===== src/rtl/lockstep_pkg.sv =====
// Shared definitions for the ALU lockstep monitor: FSM encoding, fault cause
// codes and the register window layout.
package lockstep_pkg;

    typedef enum logic [1:0] {
        ST_OK      = 2'd0,
        ST_SUSPECT = 2'd1,
        ST_FAULT   = 2'd2
    } state_e;

    // A fault that trips both conditions on the same sample reports 2'b11.
    localparam logic [1:0] CAUSE_THRESH = 2'b01;
    localparam logic [1:0] CAUSE_CMP    = 2'b10;

    localparam logic [3:0] OFF_STATUS  = 4'h0;
    localparam logic [3:0] OFF_COUNT   = 4'h4;
    localparam logic [3:0] OFF_CAPTURE = 4'h8;
    localparam logic [3:0] OFF_CTRL    = 4'hC;

    localparam int CTRL_EN_BIT  = 0;
    localparam int CTRL_IRQ_BIT = 1;
    localparam int CTRL_CLR_BIT = 2;

    localparam int CAP_W = 12;

    function automatic logic [1:0] cause_code(input logic thr_hit, input logic cmp_err);
        return (thr_hit ? CAUSE_THRESH : 2'b00) | (cmp_err ? CAUSE_CMP : 2'b00);
    endfunction

endpackage


===== src/rtl/lockstep_wb_regs.sv =====
// Wishbone classic slave for the lockstep monitor: address decode, single-cycle
// ack, CTRL register with self-clearing clear strobe, and registered read mux.
module lockstep_wb_regs
    import lockstep_pkg::*;
#(
    parameter logic [31:0] ADDR_BASE = 32'h3000_0000
) (
    input  logic        wb_clk_i,
    input  logic        wb_rst_n,
    input  logic        wbs_stb_i,
    input  logic        wbs_cyc_i,
    input  logic        wbs_we_i,
    input  logic [3:0]  wbs_sel_i,
    input  logic [31:0] wbs_adr_i,
    input  logic [31:0] wbs_dat_i,
    output logic        wbs_ack_o,
    output logic [31:0] wbs_dat_o,
    input  logic [31:0] i_status,
    input  logic [31:0] i_count,
    input  logic [31:0] i_capture,
    output logic        o_enable,
    output logic        o_irq_en,
    output logic        o_clear
);

    logic        r_ack;
    logic [31:0] r_dat;
    logic        r_enable;
    logic        r_irq_en;

    logic        w_req;
    logic        w_hit;
    logic [3:0]  w_off;
    logic        w_ctrl_wr;
    logic [31:0] w_rdata;
    logic        w_unused;

    // A new request is only taken while ack is low, so a held strobe is
    // answered every other cycle.
    assign w_req     = wbs_stb_i & wbs_cyc_i & ~r_ack;
    assign w_hit     = (wbs_adr_i[31:4] == ADDR_BASE[31:4]) & (wbs_adr_i[1:0] == 2'b00);
    assign w_off     = {wbs_adr_i[3:2], 2'b00};
    assign w_ctrl_wr = w_req & wbs_we_i & w_hit & (w_off == OFF_CTRL) & wbs_sel_i[0];
    assign o_clear   = w_ctrl_wr & wbs_dat_i[CTRL_CLR_BIT];

    assign w_unused  = &{1'b0, wbs_sel_i[3:1], wbs_dat_i[31:3]};

    always_comb begin
        w_rdata = 32'd0;
        if (w_hit) begin
            case (w_off)
                OFF_STATUS:  w_rdata = i_status;
                OFF_COUNT:   w_rdata = i_count;
                OFF_CAPTURE: w_rdata = i_capture;
                OFF_CTRL:    w_rdata = {30'd0, r_irq_en, r_enable};
                default:     w_rdata = 32'd0;
            endcase
        end
    end

    always_ff @(posedge wb_clk_i or negedge wb_rst_n) begin
        if (!wb_rst_n) begin
            r_ack    <= 1'b0;
            r_dat    <= 32'd0;
            r_enable <= 1'b1;
            r_irq_en <= 1'b0;
        end else begin
            r_ack <= w_req;
            r_dat <= (w_req & ~wbs_we_i) ? w_rdata : 32'd0;
            if (w_ctrl_wr) begin
                r_enable <= wbs_dat_i[CTRL_EN_BIT];
                r_irq_en <= wbs_dat_i[CTRL_IRQ_BIT];
            end
        end
    end

    assign wbs_ack_o = r_ack;
    assign wbs_dat_o = r_dat;
    assign o_enable  = r_enable;
    assign o_irq_en  = r_irq_en;

endmodule


===== src/rtl/alu_lockstep_monitor.sv =====
// Lockstep ALU monitor: registers comparator samples, filters transient
// mismatches through an OK/SUSPECT/FAULT FSM, counts mismatches, captures the first fault.
module alu_lockstep_monitor
    import lockstep_pkg::*;
#(
    parameter int          CNT_W     = 16,
    parameter int          THRESH    = 3,
    parameter logic [31:0] ADDR_BASE = 32'h3000_0000
) (
    input  logic        wb_clk_i,
    input  logic        wb_rst_n,
    input  logic        in_valid,
    input  logic [3:0]  alu_out1,
    input  logic [3:0]  alu_out2,
    input  logic        carry1,
    input  logic        carry2,
    input  logic [3:0]  cmp_x,
    input  logic        cmp_y,
    input  logic        wbs_stb_i,
    input  logic        wbs_cyc_i,
    input  logic        wbs_we_i,
    input  logic [3:0]  wbs_sel_i,
    input  logic [31:0] wbs_adr_i,
    input  logic [31:0] wbs_dat_i,
    output logic        wbs_ack_o,
    output logic [31:0] wbs_dat_o,
    output logic        fault_o,
    output logic        fault_irq
);

    localparam logic [3:0] THRESH_RUN = 4'(THRESH);

    function automatic logic [CNT_W-1:0] sat_inc(input logic [CNT_W-1:0] v);
        return (&v) ? v : v + CNT_W'(1);
    endfunction

    logic             r_s_valid_p1;
    logic [3:0]       r_out1_p1;
    logic [3:0]       r_out2_p1;
    logic             r_c1_p1;
    logic             r_c2_p1;
    logic [3:0]       r_x_p1;
    logic             r_y_p1;

    state_e           r_state;
    logic [3:0]       r_run;
    logic [CNT_W-1:0] r_count;
    logic [CAP_W-1:0] r_capture;

    state_e           w_state_nx;
    logic [3:0]       w_run_nx;
    logic [CNT_W-1:0] w_count_nx;
    logic [CAP_W-1:0] w_capture_nx;
    logic [3:0]       w_run_inc;
    logic             w_thr_hit;

    logic             w_enable;
    logic             w_irq_en;
    logic             w_clear;
    logic             w_miss;
    logic             w_cmp_err;
    logic             w_step;
    logic [31:0]      w_status;
    logic [31:0]      w_count32;
    logic [31:0]      w_capture32;

    // ---- stage 1: sample capture ----
    always_ff @(posedge wb_clk_i or negedge wb_rst_n) begin
        if (!wb_rst_n) begin
            r_s_valid_p1 <= 1'b0;
        end else begin
            r_s_valid_p1 <= in_valid & w_enable;
        end
    end

    always_ff @(posedge wb_clk_i) begin
        if (in_valid & w_enable) begin
            r_out1_p1 <= alu_out1;
            r_out2_p1 <= alu_out2;
            r_c1_p1   <= carry1;
            r_c2_p1   <= carry2;
            r_x_p1    <= cmp_x;
            r_y_p1    <= cmp_y;
        end
    end

    assign w_miss    = (r_out1_p1 != r_out2_p1) | (r_c1_p1 ^ r_c2_p1);
    assign w_cmp_err = (r_x_p1 != (r_out1_p1 ^ r_out2_p1)) | (r_y_p1 != (r_c1_p1 ^ r_c2_p1));
    // A clear landing on the same edge as a sample discards that sample.
    assign w_step    = r_s_valid_p1 & w_enable & ~w_clear;

    // ---- stage 2: classification FSM, counter, capture ----
    always_comb begin
        w_state_nx   = r_state;
        w_run_nx     = r_run;
        w_count_nx   = r_count;
        w_capture_nx = r_capture;
        w_run_inc    = (r_state == ST_OK) ? 4'd1 : r_run + 4'd1;
        w_thr_hit    = w_miss & (w_run_inc >= THRESH_RUN);

        if (w_clear) begin
            w_state_nx = ST_OK;
            w_run_nx   = 4'd0;
        end else if (w_step) begin
            if (w_miss) begin
                w_count_nx = sat_inc(r_count);
            end
            if (r_state != ST_FAULT) begin
                if (w_cmp_err | w_thr_hit) begin
                    w_state_nx   = ST_FAULT;
                    w_run_nx     = w_miss ? w_run_inc : r_run;
                    w_capture_nx = {cause_code(w_thr_hit, w_cmp_err),
                                    r_out1_p1, r_out2_p1, r_c1_p1, r_c2_p1};
                end else if (w_miss) begin
                    w_state_nx = ST_SUSPECT;
                    w_run_nx   = w_run_inc;
                end else begin
                    w_state_nx = ST_OK;
                    w_run_nx   = 4'd0;
                end
            end
        end
    end

    always_ff @(posedge wb_clk_i or negedge wb_rst_n) begin
        if (!wb_rst_n) begin
            r_state   <= ST_OK;
            r_run     <= 4'd0;
            r_count   <= '0;
            r_capture <= '0;
        end else begin
            r_state   <= w_state_nx;
            r_run     <= w_run_nx;
            r_count   <= w_count_nx;
            r_capture <= w_capture_nx;
        end
    end

    assign fault_o   = (r_state == ST_FAULT);
    assign fault_irq = fault_o & w_irq_en;

    assign w_status    = {26'd0, r_run, r_state};
    assign w_count32   = 32'(r_count);
    assign w_capture32 = {{(32-CAP_W){1'b0}}, r_capture};

    lockstep_wb_regs #(
        .ADDR_BASE (ADDR_BASE)
    ) u_regs (
        .wb_clk_i  (wb_clk_i),
        .wb_rst_n  (wb_rst_n),
        .wbs_stb_i (wbs_stb_i),
        .wbs_cyc_i (wbs_cyc_i),
        .wbs_we_i  (wbs_we_i),
        .wbs_sel_i (wbs_sel_i),
        .wbs_adr_i (wbs_adr_i),
        .wbs_dat_i (wbs_dat_i),
        .wbs_ack_o (wbs_ack_o),
        .wbs_dat_o (wbs_dat_o),
        .i_status  (w_status),
        .i_count   (w_count32),
        .i_capture (w_capture32),
        .o_enable  (w_enable),
        .o_irq_en  (w_irq_en),
        .o_clear   (w_clear)
    );

endmodule


===== config.mk =====
export PLATFORM = ihp-sg13g2
export DESIGN_NAME = alu_lockstep_monitor
export DESIGN_NICKNAME = d
export VERILOG_FILES = /design/src/rtl/lockstep_pkg.sv /design/src/rtl/lockstep_wb_regs.sv /design/src/rtl/alu_lockstep_monitor.sv
export SDC_FILE = /design/constraint.sdc
export NUM_CORES = 1
export LEC_CHECK = 0
export ABC_CLOCK_PERIOD_IN_PS = 1700
export BUFFER_PORTS_ARGS = -buffer_cell sg13g2_buf_2
export CORE_ASPECT_RATIO = 0.5
export CORE_MARGIN = 25
export CORE_UTILIZATION = 51
export DETAILED_ROUTE_END_ITERATION = 8
export PLACE_DENSITY = 0.84
export SYNTH_ARGS = -nofsm -noshare
export SYNTH_HDL_FRONTEND = slang
export SYNTH_SLANG_ARGS = --single-unit
export TNS_END_PERCENT = 1

===== constraint.sdc =====
create_clock -name wb_clk_i -period 1.7 [get_ports wb_clk_i]
set_input_delay 0.34 -clock wb_clk_i [delete_from_list [all_inputs] [get_ports wb_clk_i]]
set_output_delay 0.34 -clock wb_clk_i [all_outputs]
set_load 0.005 [all_outputs]

==> metrics.txt, run 1 <==
Clk Latency, worst-skew pair 0.29 ns; R2R Setup Slk 0.19 ns; CTS clk-pin slew, worst paths 0.03 ns; Static Leak 0.268 uW; first-pass GRT wire length 19.6 mm; Final period util 89.0%; CTS Root Cell buf_8; Sink Count 69; Required @ worst endpoint 1.87 ns; DR top layer Metal5; CTS hold repair buffers 0; max_slew headroom 89.0%; VDD IR max 10.2 mV; Total Die Area 25700 um^2; largest net degree at the start of global routing 17; sequential-to-total area share from yosys stat 56.6%; Ant. Diodes 0; boundary pin count 124; gr ovfl total 0; Final ANT Viol Nets 0; Setup violations, final 0; Pwr Density 562 nW/um^2; final hold vios 0; DR WL/cell 29.0 um; commonest non-fill, non-tap cell in the layout buf_2; Metal2 wire length 6.57 mm; Post-Syn Instances 301; num rows 19; startpoint types flop; kind of critical path reg2reg; total CTS buffers 17; run status complete, but fails checks; CTS max path bufs 2; antenna violations before repair 0; top-area cell type share of the netlist area 56.6%; RSZ-0062 raised after global routing no; dominant cells by area after synthesis dfrbpq_1, mux2_1, xnor2_1, nor2_1, buf_1; most frequent cells in the layout buf_2, dfrbpq_1, mux2_1; DR iter-0 viols 277; Critical Path Fanout Max 6; Fin Setup TNS 0 ns; Final GP Congestion 0.548; Worst EP arrival 1.68 ns; Yosys reg bits 69; Mean Syn Cell Area 19.8 um^2; htree depth 4; Die H 127 um; Pre-antenna DRT Iters 4; post-cts resize count 0; FMAX 661 MHz; Hold Slack 0.239 ns; Worst-Margin Slew 0.277 ns; TritonCTS clock tree built; Synth cell types 35; filler cell count in the final layout 447; crit path capture type flop; via count 2701; fraction of layout cells with a size suffix above 1 22.5%; failing checks max-fanout violations; synthesized area 5970 um^2; Hold WC Path Type in2reg; Metal3 WL 5.37 mm; max-slew violation count 0; All-Layer GR Usage 6.80%; max-fanout violation count 1; Metal4 Routed Length 644 um; Post-route DRC 0; post-synth top area cell dfrbpq_1; routed wire length 12.6 mm; IO Port Bufs 75; Initial Util 54.7%; Core Box Area 10900 um^2; post-layout min period 1.51 ns; Chip Width 203 um; vias per cell 6.19; vias in the first global route 2786; TAP cells 0; # nets final 516; Max Cap Viol 0; yosys warns 1; setup bufs post-CTS 0; Syn-to-layout area delta 28.7%; Final Skew 0.00345 ns; dpl hpwl 10.0 mm
worst paths after layout:
path	start	end	depth (start not counted)
min in group asynchronous	wb_rst_n	r_run[0]	1
max in group asynchronous	wb_rst_n	r_count[14]	3
worst min register to register	r_count[15]	u_regs.wbs_dat_o[15]	1
worst min-delay path	alu_out1[2]	r_out1_p1[2]	2
worst max register to register	r_count[0]	r_count[14]	6
worst max-delay path	r_count[0]	r_count[14]	6
metal layers:
layer | GRT usage [%] | vias up
Metal5 | 0 | -
Metal4 | 0.0698 | 5
Metal3 | 10.2 | 137
Metal2 | 18.0 | 1217
Metal1 | - | 1342
registers in the layout, summed over array words and instances (netlist names):
| name | cells |
|---|---|
| u_regs.wbs_ack_o | 1 |
| r_out1_p1 | 4 |
| r_state | 2 |
| r_capture | 12 |
| r_run | 4 |
| r_c1_p1 | 1 |
| r_x_p1 | 4 |
| r_c2_p1 | 1 |
| r_s_valid_p1 | 1 |
| r_count | 16 |
| r_out2_p1 | 4 |
| u_regs.o_irq_en | 1 |
| u_regs.o_enable | 1 |
| u_regs.wbs_dat_o | 16 |
| r_y_p1 | 1 |
final cells by class:
cell class | instances | area, um^2 | share of cell area [%]
clock buffer | 17 | 749 | 9.74
clock inverter | 11 | 59.9 | 0.778
tie | 31 | 225 | 2.93
inverter | 8 | 43.5 | 0.566
multi-input combinational | 198 | 2340 | 30.4
sequential | 69 | 3380 | 43.9
timing repair buffer | 102 | 893 | 11.6
through the flow:
step           power, uW  setup WS (ns)  instances  instance area, um^2  utilization [%]
2_1_floorplan       2280          0.258        330                 6190                -
3_3_place_gp        2350         0.0706        408                 6880             63.0
3_5_place_dp        2350         0.0156        408                 6880             63.0
4_1_cts             4340          0.197        436                 7690             70.4
5_1_grt             4440         0.0523        436                 7690             70.4
6_report            4320          0.186        436                 7690             70.4
kinds of logic after synthesis:
family | synth area share (%)
XOR/XNOR | 5.10
flip-flops | 56.6
AND/OR/NAND/NOR | 18.6
multiplexers | 11.0
other | 0.243
buffers and inverters | 4.01
AO/OA/AOI/OAI | 4.49
cell usage after synthesis, drive strengths merged:
cell type and count:
a21o 1, a21oi 4, a221oi 3, a22oi 12
and2 6, and3 4, and4 4, buf 24
dfrbpq 69, inv 8, mux2 32, mux4 2
nand2 16, nand2b 8, nand3 8, nand3b 1
nand4 10, nor2 26, nor2b 8, nor3 12
nor4 11, o21ai 5, or2 1, or3 3
tiehi 1, tielo 1, xnor2 18, xor2 3
report_power, final:
part	internal (uW)	switching (uW)
combinational	71.2	77.0
sequential	2180	10.1
clock	1420	555
total	3680	642
worst max-delay path, cell delays in order (launching register included):
cell and delay (ns):
dfrbpq_1 0.25, and4_1 0.24, and4_1 0.25, nand4_1 0.16
nor3_2 0.19, nand3_1 0.14, mux2_1 0.16
No activity file was read; power rests on OpenSTA's default activity.
==> run 2, diff against run 1 <==
Settings changed: REMOVE_ABC_BUFFERS from default to 1.
==> metrics.txt, run 2 (synthesis results as in run 1) <==
run status complete, but fails checks; failing checks max-fanout violations; r2r startpoint r_count[0]; Final ANT Viol Nets 0 (unchanged); DR iter-0 viols 181 (-35%); worst path cell trace and4_1 -> and4_1 -> nand4_1 -> nor3_2 -> nand3_1 -> mux2_1; Final Skew 0.00619 ns (+0.00274 ns); routed wire length 12.8 mm (+1.5%); Sw Ratio 14.9% (+0.060 points); gr ovfl total 0 (unchanged); Chip Width 203 um (unchanged); hold path depth 2 (unchanged); dpl ws 0.0499 ns (+0.0342 ns); Hold WC Path Type in2reg; Required @ worst endpoint 1.87 ns (about the same); Pwr Density 563 nW/um^2 (+0.18%); Sink Count 69 (unchanged); CP peak stage delay 0.24 ns (about the same); FMAX 679 MHz (+2.8%); Critical Path Source r_count[0]; post-layout min period 1.47 ns (-0.0407 ns); startpoint types flop; Fin Setup TNS 0 ns (unchanged); Comb pwr share 3.4% (about the same); boundary pin count 124 (unchanged); crit path capture type flop; Worst EP arrival 1.64 ns (-0.04 ns); dpl hpwl 10.2 mm (+2.1%); Final GP Congestion 0.557 (+1.6%); most frequent cells in the layout buf_2, dfrbpq_1, mux2_1; via count 2673 (-1.0%); vias per cell 6.16 (-0.58%); Die H 127 um (unchanged); setup slack after layout 0.227 ns (+0.0407 ns); Hold Slack 0.244 ns (+0.00514 ns); CTS clk-pin slew, worst paths 0.03 ns (about the same); Initial Util 54.7% (unchanged); min-delay src alu_out2[2]; vias in the first global route 2722 (-2.3%); hold worst-path end r_out2_p1[2]; Final period util 86.7% (-2.4 points); CTS max path bufs 2 (unchanged); largest net degree at the start of global routing 17 (unchanged); post-cts resize count 0 (unchanged); htree depth 4 (unchanged); TritonCTS clock tree built; sw power 645 uW (+0.47%); Post-route DRC 0 (unchanged); first-pass GRT wire length 19.6 mm (about the same); CTS Root Cell buf_8; r2r endpoint r_count[14]; Setup violations, final 0 (unchanged); TAP cells 0 (unchanged); max-slew violation count 0 (unchanged); crit-path leading delay family simple AND/OR/NAND/NOR gates; IO Port Bufs 75 (unchanged); Critical Path Fanout Max 6 (unchanged); R2R depth 6 (unchanged); max_slew headroom 84.3% (-4.6 points); Clock power frac 45.9% (about the same); VDD IR max 7.29 mV (-28%); Static Leak 0.268 uW (-0.30%); num rows 19 (unchanged); # nets final 514 (-0.39%); Pre-antenna DRT Iters 4 (unchanged); Total Die Area 25700 um^2 (unchanged); RSZ-0062 raised after global routing no; CP dominant cell by count and4_1; Reg power frac 50.7% (about the same); kind of critical path reg2reg; total CTS buffers 17 (unchanged); Worst-Margin Slew 0.393 ns (+0.116 ns); All-Layer GR Usage 6.78% (-0.023 points); antenna violations before repair 0 (unchanged); commonest non-fill, non-tap cell in the layout buf_2; WP buf/inv 0 (unchanged); Syn-to-layout area delta 28.6%; fraction of layout cells with a size suffix above 1 23.3% (+0.79 points); DR WL/cell 29.5 um (+2.0%); Ant. Diodes 0 (unchanged); max-fanout violation count 1 (unchanged); cell internal pwr 3680 uW (about the same); crit path max-delay cell type dfrbpq_1; final hold vios 0 (unchanged); Clk Latency, worst-skew pair 0.29 ns (about the same); Crit path depth 6 (unchanged); R2R Setup Slk 0.23 ns (+0.04 ns); Core Box Area 10900 um^2 (unchanged); Max Cap Viol 0 (unchanged)
## run 2: repair_timing
item,in CTS,in global routing
setup endpoints to repair,0,1
hold buffers,0,0
setup buffers,0,1
## run 2: final cells by class
| class | count | area, um^2 |
|---|---|---|
| Clock buffer | 17 | 749 |
| Clock inverter | 11 | 59.9 |
| Fill cell | 457 | 3250 |
| Inverter | 8 | 43.5 |
| Multi-Input combinational cell | 198 | 2340 |
| Sequential cell | 69 | 3380 |
| Tie cell | 31 | 225 |
| Timing Repair Buffer | 100 | 884 |
## run 2: worst max path at each step
stage,to,slack [ns]
final,r_count[14],0.23
after CTS,r_capture[1],0.15
after floorplan,r_count[3],0.06
after detailed placement,r_capture[1],0.05
after global routing,r_count[14],0.12
after global placement,r_capture[0],0.11
## run 2: layer usage
| layer | track usage (%) | wire [um] | up-vias |
|---|---|---|---|
| Metal4 | 0.227 | 684 | 0 |
| Metal5 | 0 | 0 | - |
| Metal1 | - | - | 1340 |
| Metal2 | 18.2 | 6900 | 1210 |
| Metal3 | 9.76 | 5240 | 123 |
## run 2: power groups by stage
| stage | Combinational [uW] | Clock (uW) | Sequential, uW |
|---|---|---|---|
| after floorplan | 60.4 | 0 | 2210 |
| after global placement | 135 | 0 | 2210 |
| after detailed placement | 141 | 0 | 2210 |
| after CTS | 142 | 2010 | 2190 |
| after global routing | 162 | 2080 | 2190 |
| final | 148 | 1980 | 2190 |
## run 2: metrics by stage
stage	cell area [um^2]	total power (uW)	std cells	utilization, %
2_1_floorplan	5990	2270	306	-
3_3_place_gp	6860	2340	405	62.8
3_5_place_dp	6860	2350	405	62.8
4_1_cts	7670	4340	433	70.2
5_1_grt	7680	4430	434	70.3
6_report	7680	4320	434	70.3
==> run 3, diff against run 2 <==
Settings changed: ABC_AREA from default to 1, CORE_UTILIZATION 51 to 36, CTS_CLUSTER_SIZE from default to 6, PLACE_DENSITY 0.84 to 0.62.
==> metrics.txt, run 3 <==
Ant. Diodes 0 (unchanged); Final period util 85.5% (-1.2 points); Chip Width 234 um (+15%); DR iter-0 viols 126 (-30%); TritonCTS clock tree built; max-fanout violation count 1 (unchanged); total CTS buffers 17 (unchanged); count leader, synth dfrbpq_1; Syn-to-layout area delta 29.9%; CP peak stage delay 0.23 ns (about the same); # nets final 606 (+18%); routed wire length 12.7 mm (-1.0%); hold path depth 2 (unchanged); dpl hpwl 10.7 mm (+4.5%); top-area cell type share of the netlist area 55.8% (-0.81 points); Final Skew 0.00485 ns (-0.00134 ns); crit path capture type flop; num rows 23 (+4); commonest non-fill, non-tap cell in the layout buf_2; DR WL/cell 24.1 um (-18%); Pre-antenna DRT Iters 4 (unchanged); Final ANT Viol Nets 0 (unchanged); WP buf/inv 1 (+1); max-slew violation count 0 (unchanged); setup bufs post-CTS 0 (unchanged); gr ovfl total 0 (unchanged); placed standard-cell area 7060 um^2 (+2.9%); Final GP Congestion 0.511 (-8.3%); synthesized area 6060 um^2 (+1.5%); VDD IR max 7.25 mV (-0.59%); Sink Count 69 (unchanged); Setup violations, final 0 (unchanged); Post-Syn Instances 382 (+27%); Fin Setup TNS 0 ns (unchanged); via count 2713 (+1.5%); hold worst-path end u_regs.o_enable; design area 7870 um^2 (+2.5%); All-Layer GR Usage 5.49% (-1.3 points); Mean Syn Cell Area 15.9 um^2 (-20%); Clk Latency, worst-skew pair 0.29 ns (about the same); max_slew headroom 88.2% (+3.9 points); Compound-Gate Fraction of Synth Area 10.0% (+5.5 points); Initial Util 38.1% (-17 points); worst path cell trace nand2_2 -> nor3_2 -> nand4_1 -> nor3_2 -> nand3_1 -> nand2b_2 -> buf_1 -> nand3_1 -> nor2b_1; Core Box Area 15900 um^2 (+45%); R2R depth 9 (+3); most frequent cells in the layout buf_2, dfrbpq_1, nand2_1; Yosys reg bits 69 (unchanged); vias per cell 5.16 (-16%); crit-path leading delay family simple AND/OR/NAND/NOR gates; IO Port Bufs 75 (unchanged); CTS hold repair buffers 0 (unchanged); antenna violations before repair 0 (unchanged); yosys warns 1 (unchanged); CTS Root Cell buf_8; Static Leak 0.543 uW (+100%); FMAX 688 MHz (+1.4%); post-synthesis simple-gate area fraction 21.1% (+2.5 points); Required @ worst endpoint 1.87 ns (about the same); r2r startpoint r_count[0]; largest family of logic cells by synthesized area simple AND/OR/NAND/NOR gates; Post-synth top cells dfrbpq_1, nand2_1, nor2_1; crit path max-delay cell type dfrbpq_1; kind of critical path reg2reg; run status complete, but fails checks; XOR/XNOR Fraction of Synth Area 4.55% (-0.55 points); TAP cells 0 (unchanged); vias in the first global route 3003 (+10%); Post-route DRC 0 (unchanged); post-layout min period 1.45 ns (-0.0205 ns); Max Cap Viol 0 (unchanged); largest net degree at the start of global routing 17 (unchanged); Critical Path Fanout Max 6 (unchanged); startpoint types flop; r2r endpoint r_count[6]; R2R Setup Slk 0.25 ns (+0.02 ns); sequential-to-total area share from yosys stat 55.8% (-0.81 points); post-cts resize count 0 (unchanged); htree depth 4 (unchanged); boundary pin count 124 (unchanged); CTS max path bufs 2 (unchanged); Worst-Margin Slew 0.296 ns (-0.0966 ns); Hold WC Path Type in2reg; Top FF cell, synth dfrbpq_1; multiplexer area fraction after synthesis 1.50% (-9.5 points); final hold vios 0 (unchanged); first-pass GRT wire length 20.1 mm (+2.9%); RSZ-0062 raised after global routing no; dominant cells by area after synthesis dfrbpq_1, nand2_1, nor2_1, xnor2_1, inv_1; Total Die Area 33100 um^2 (+29%); failing checks max-fanout violations; CTS clk-pin slew, worst paths 0.03 ns (about the same); Die H 142 um (+12%); min-delay src wbs_dat_i[0]; Pwr Density 667 nW/um^2 (+19%); post-synth top area cell dfrbpq_1; fraction of layout cells with a size suffix above 1 20.0% (-3.3 points); Worst EP arrival 1.62 ns (-0.02 ns); Synth cell types 28 (-20%)
==> run 3: changes by cell type in the layout (fill, tap and decap cells not counted), sizes merged, moves of 8 or more <==
cell	previous run	this run
nand2	16	60
mux2	32	5
nor2	26	48
nor4	11	2
nand3	8	16
a21oi	4	25
buf	117	128
o21ai	5	24
inv	19	54
==> run 3: kinds of logic after synthesis <==
logic type                count (synthesis)
buffers and inverters                    67
xor gates and xnor gates                 19
DFF                                      69
and+or+nand+nor                         156
other                                     2
muxes                                     5
AOI/OAI and AO/OA                        64
==> run 3: worst max path at each step <==
stage	from	to	slack, ns	cells past startpoint
floorplan	wbs_adr_i[30]	r_capture[0]	0.16	10
CTS	r_count[1]	r_count[6]	0.21	9
finish	r_count[0]	r_count[6]	0.25	9
global placement	wbs_adr_i[6]	r_capture[3]	0.07	12
detailed placement	wbs_adr_i[6]	r_capture[8]	0.06	12
global route	r_count[0]	r_count[14]	0.01	9
==> run 3: layout make-up <==
class | count | area, um^2
clock buffers | 17 | 749
clock inverters | 11 | 59.9
fillers | 944 | 8030
inverters | 43 | 236
multi-input cells | 244 | 2250
flip-flops and latches | 69 | 3380
tie cells | 31 | 225
repair buffers | 111 | 969
==> run 3: worst reg2reg max path: cells and delay by family (launching register included) <==
family / cells / stage delay (ns)
buffers and inverters: 1 / 0.14
AND/OR/NAND/NOR: 8 / 0.94
flip-flops: 1 / 0.23
==> run 3: metrics by stage <==
| stage | std cells | util [%] | total power (uW) | hold slack (ns) | setup slack [ns] |
|---|---|---|---|---|---|
| after CTS | 526 | 49.5 | 5290 | 0.173 | 0.211 |
| after global routing | 526 | 49.5 | 5480 | 0.168 | 0.0129 |
| after detailed placement | 498 | 44.4 | 3280 | 0.284 | 0.0638 |
| final | 526 | 49.5 | 5250 | 0.189 | 0.247 |
| after global placement | 498 | 44.4 | 3260 | 0.281 | 0.0666 |
| after floorplan | 387 | - | 3040 | 0.266 | 0.163 |
==> run 3: where the power goes <==
| part | internal [uW] | switching (uW) |
|---|---|---|
| combinational | 254 | 305 |
| clock | 1420 | 568 |
| sequential | 2540 | 156 |
| total | 4220 | 1030 |
==> run 3: per-layer routing <==
| layer | vias to the layer above | global-route usage [%] | wire (um) |
|---|---|---|---|
| Metal5 | - | 0 | 0 |
| Metal2 | 1169 | 13.5 | 6900 |
| Metal1 | 1536 | - | - |
| Metal4 | 0 | 0 | 37 |
| Metal3 | 8 | 8.98 | 5750 |
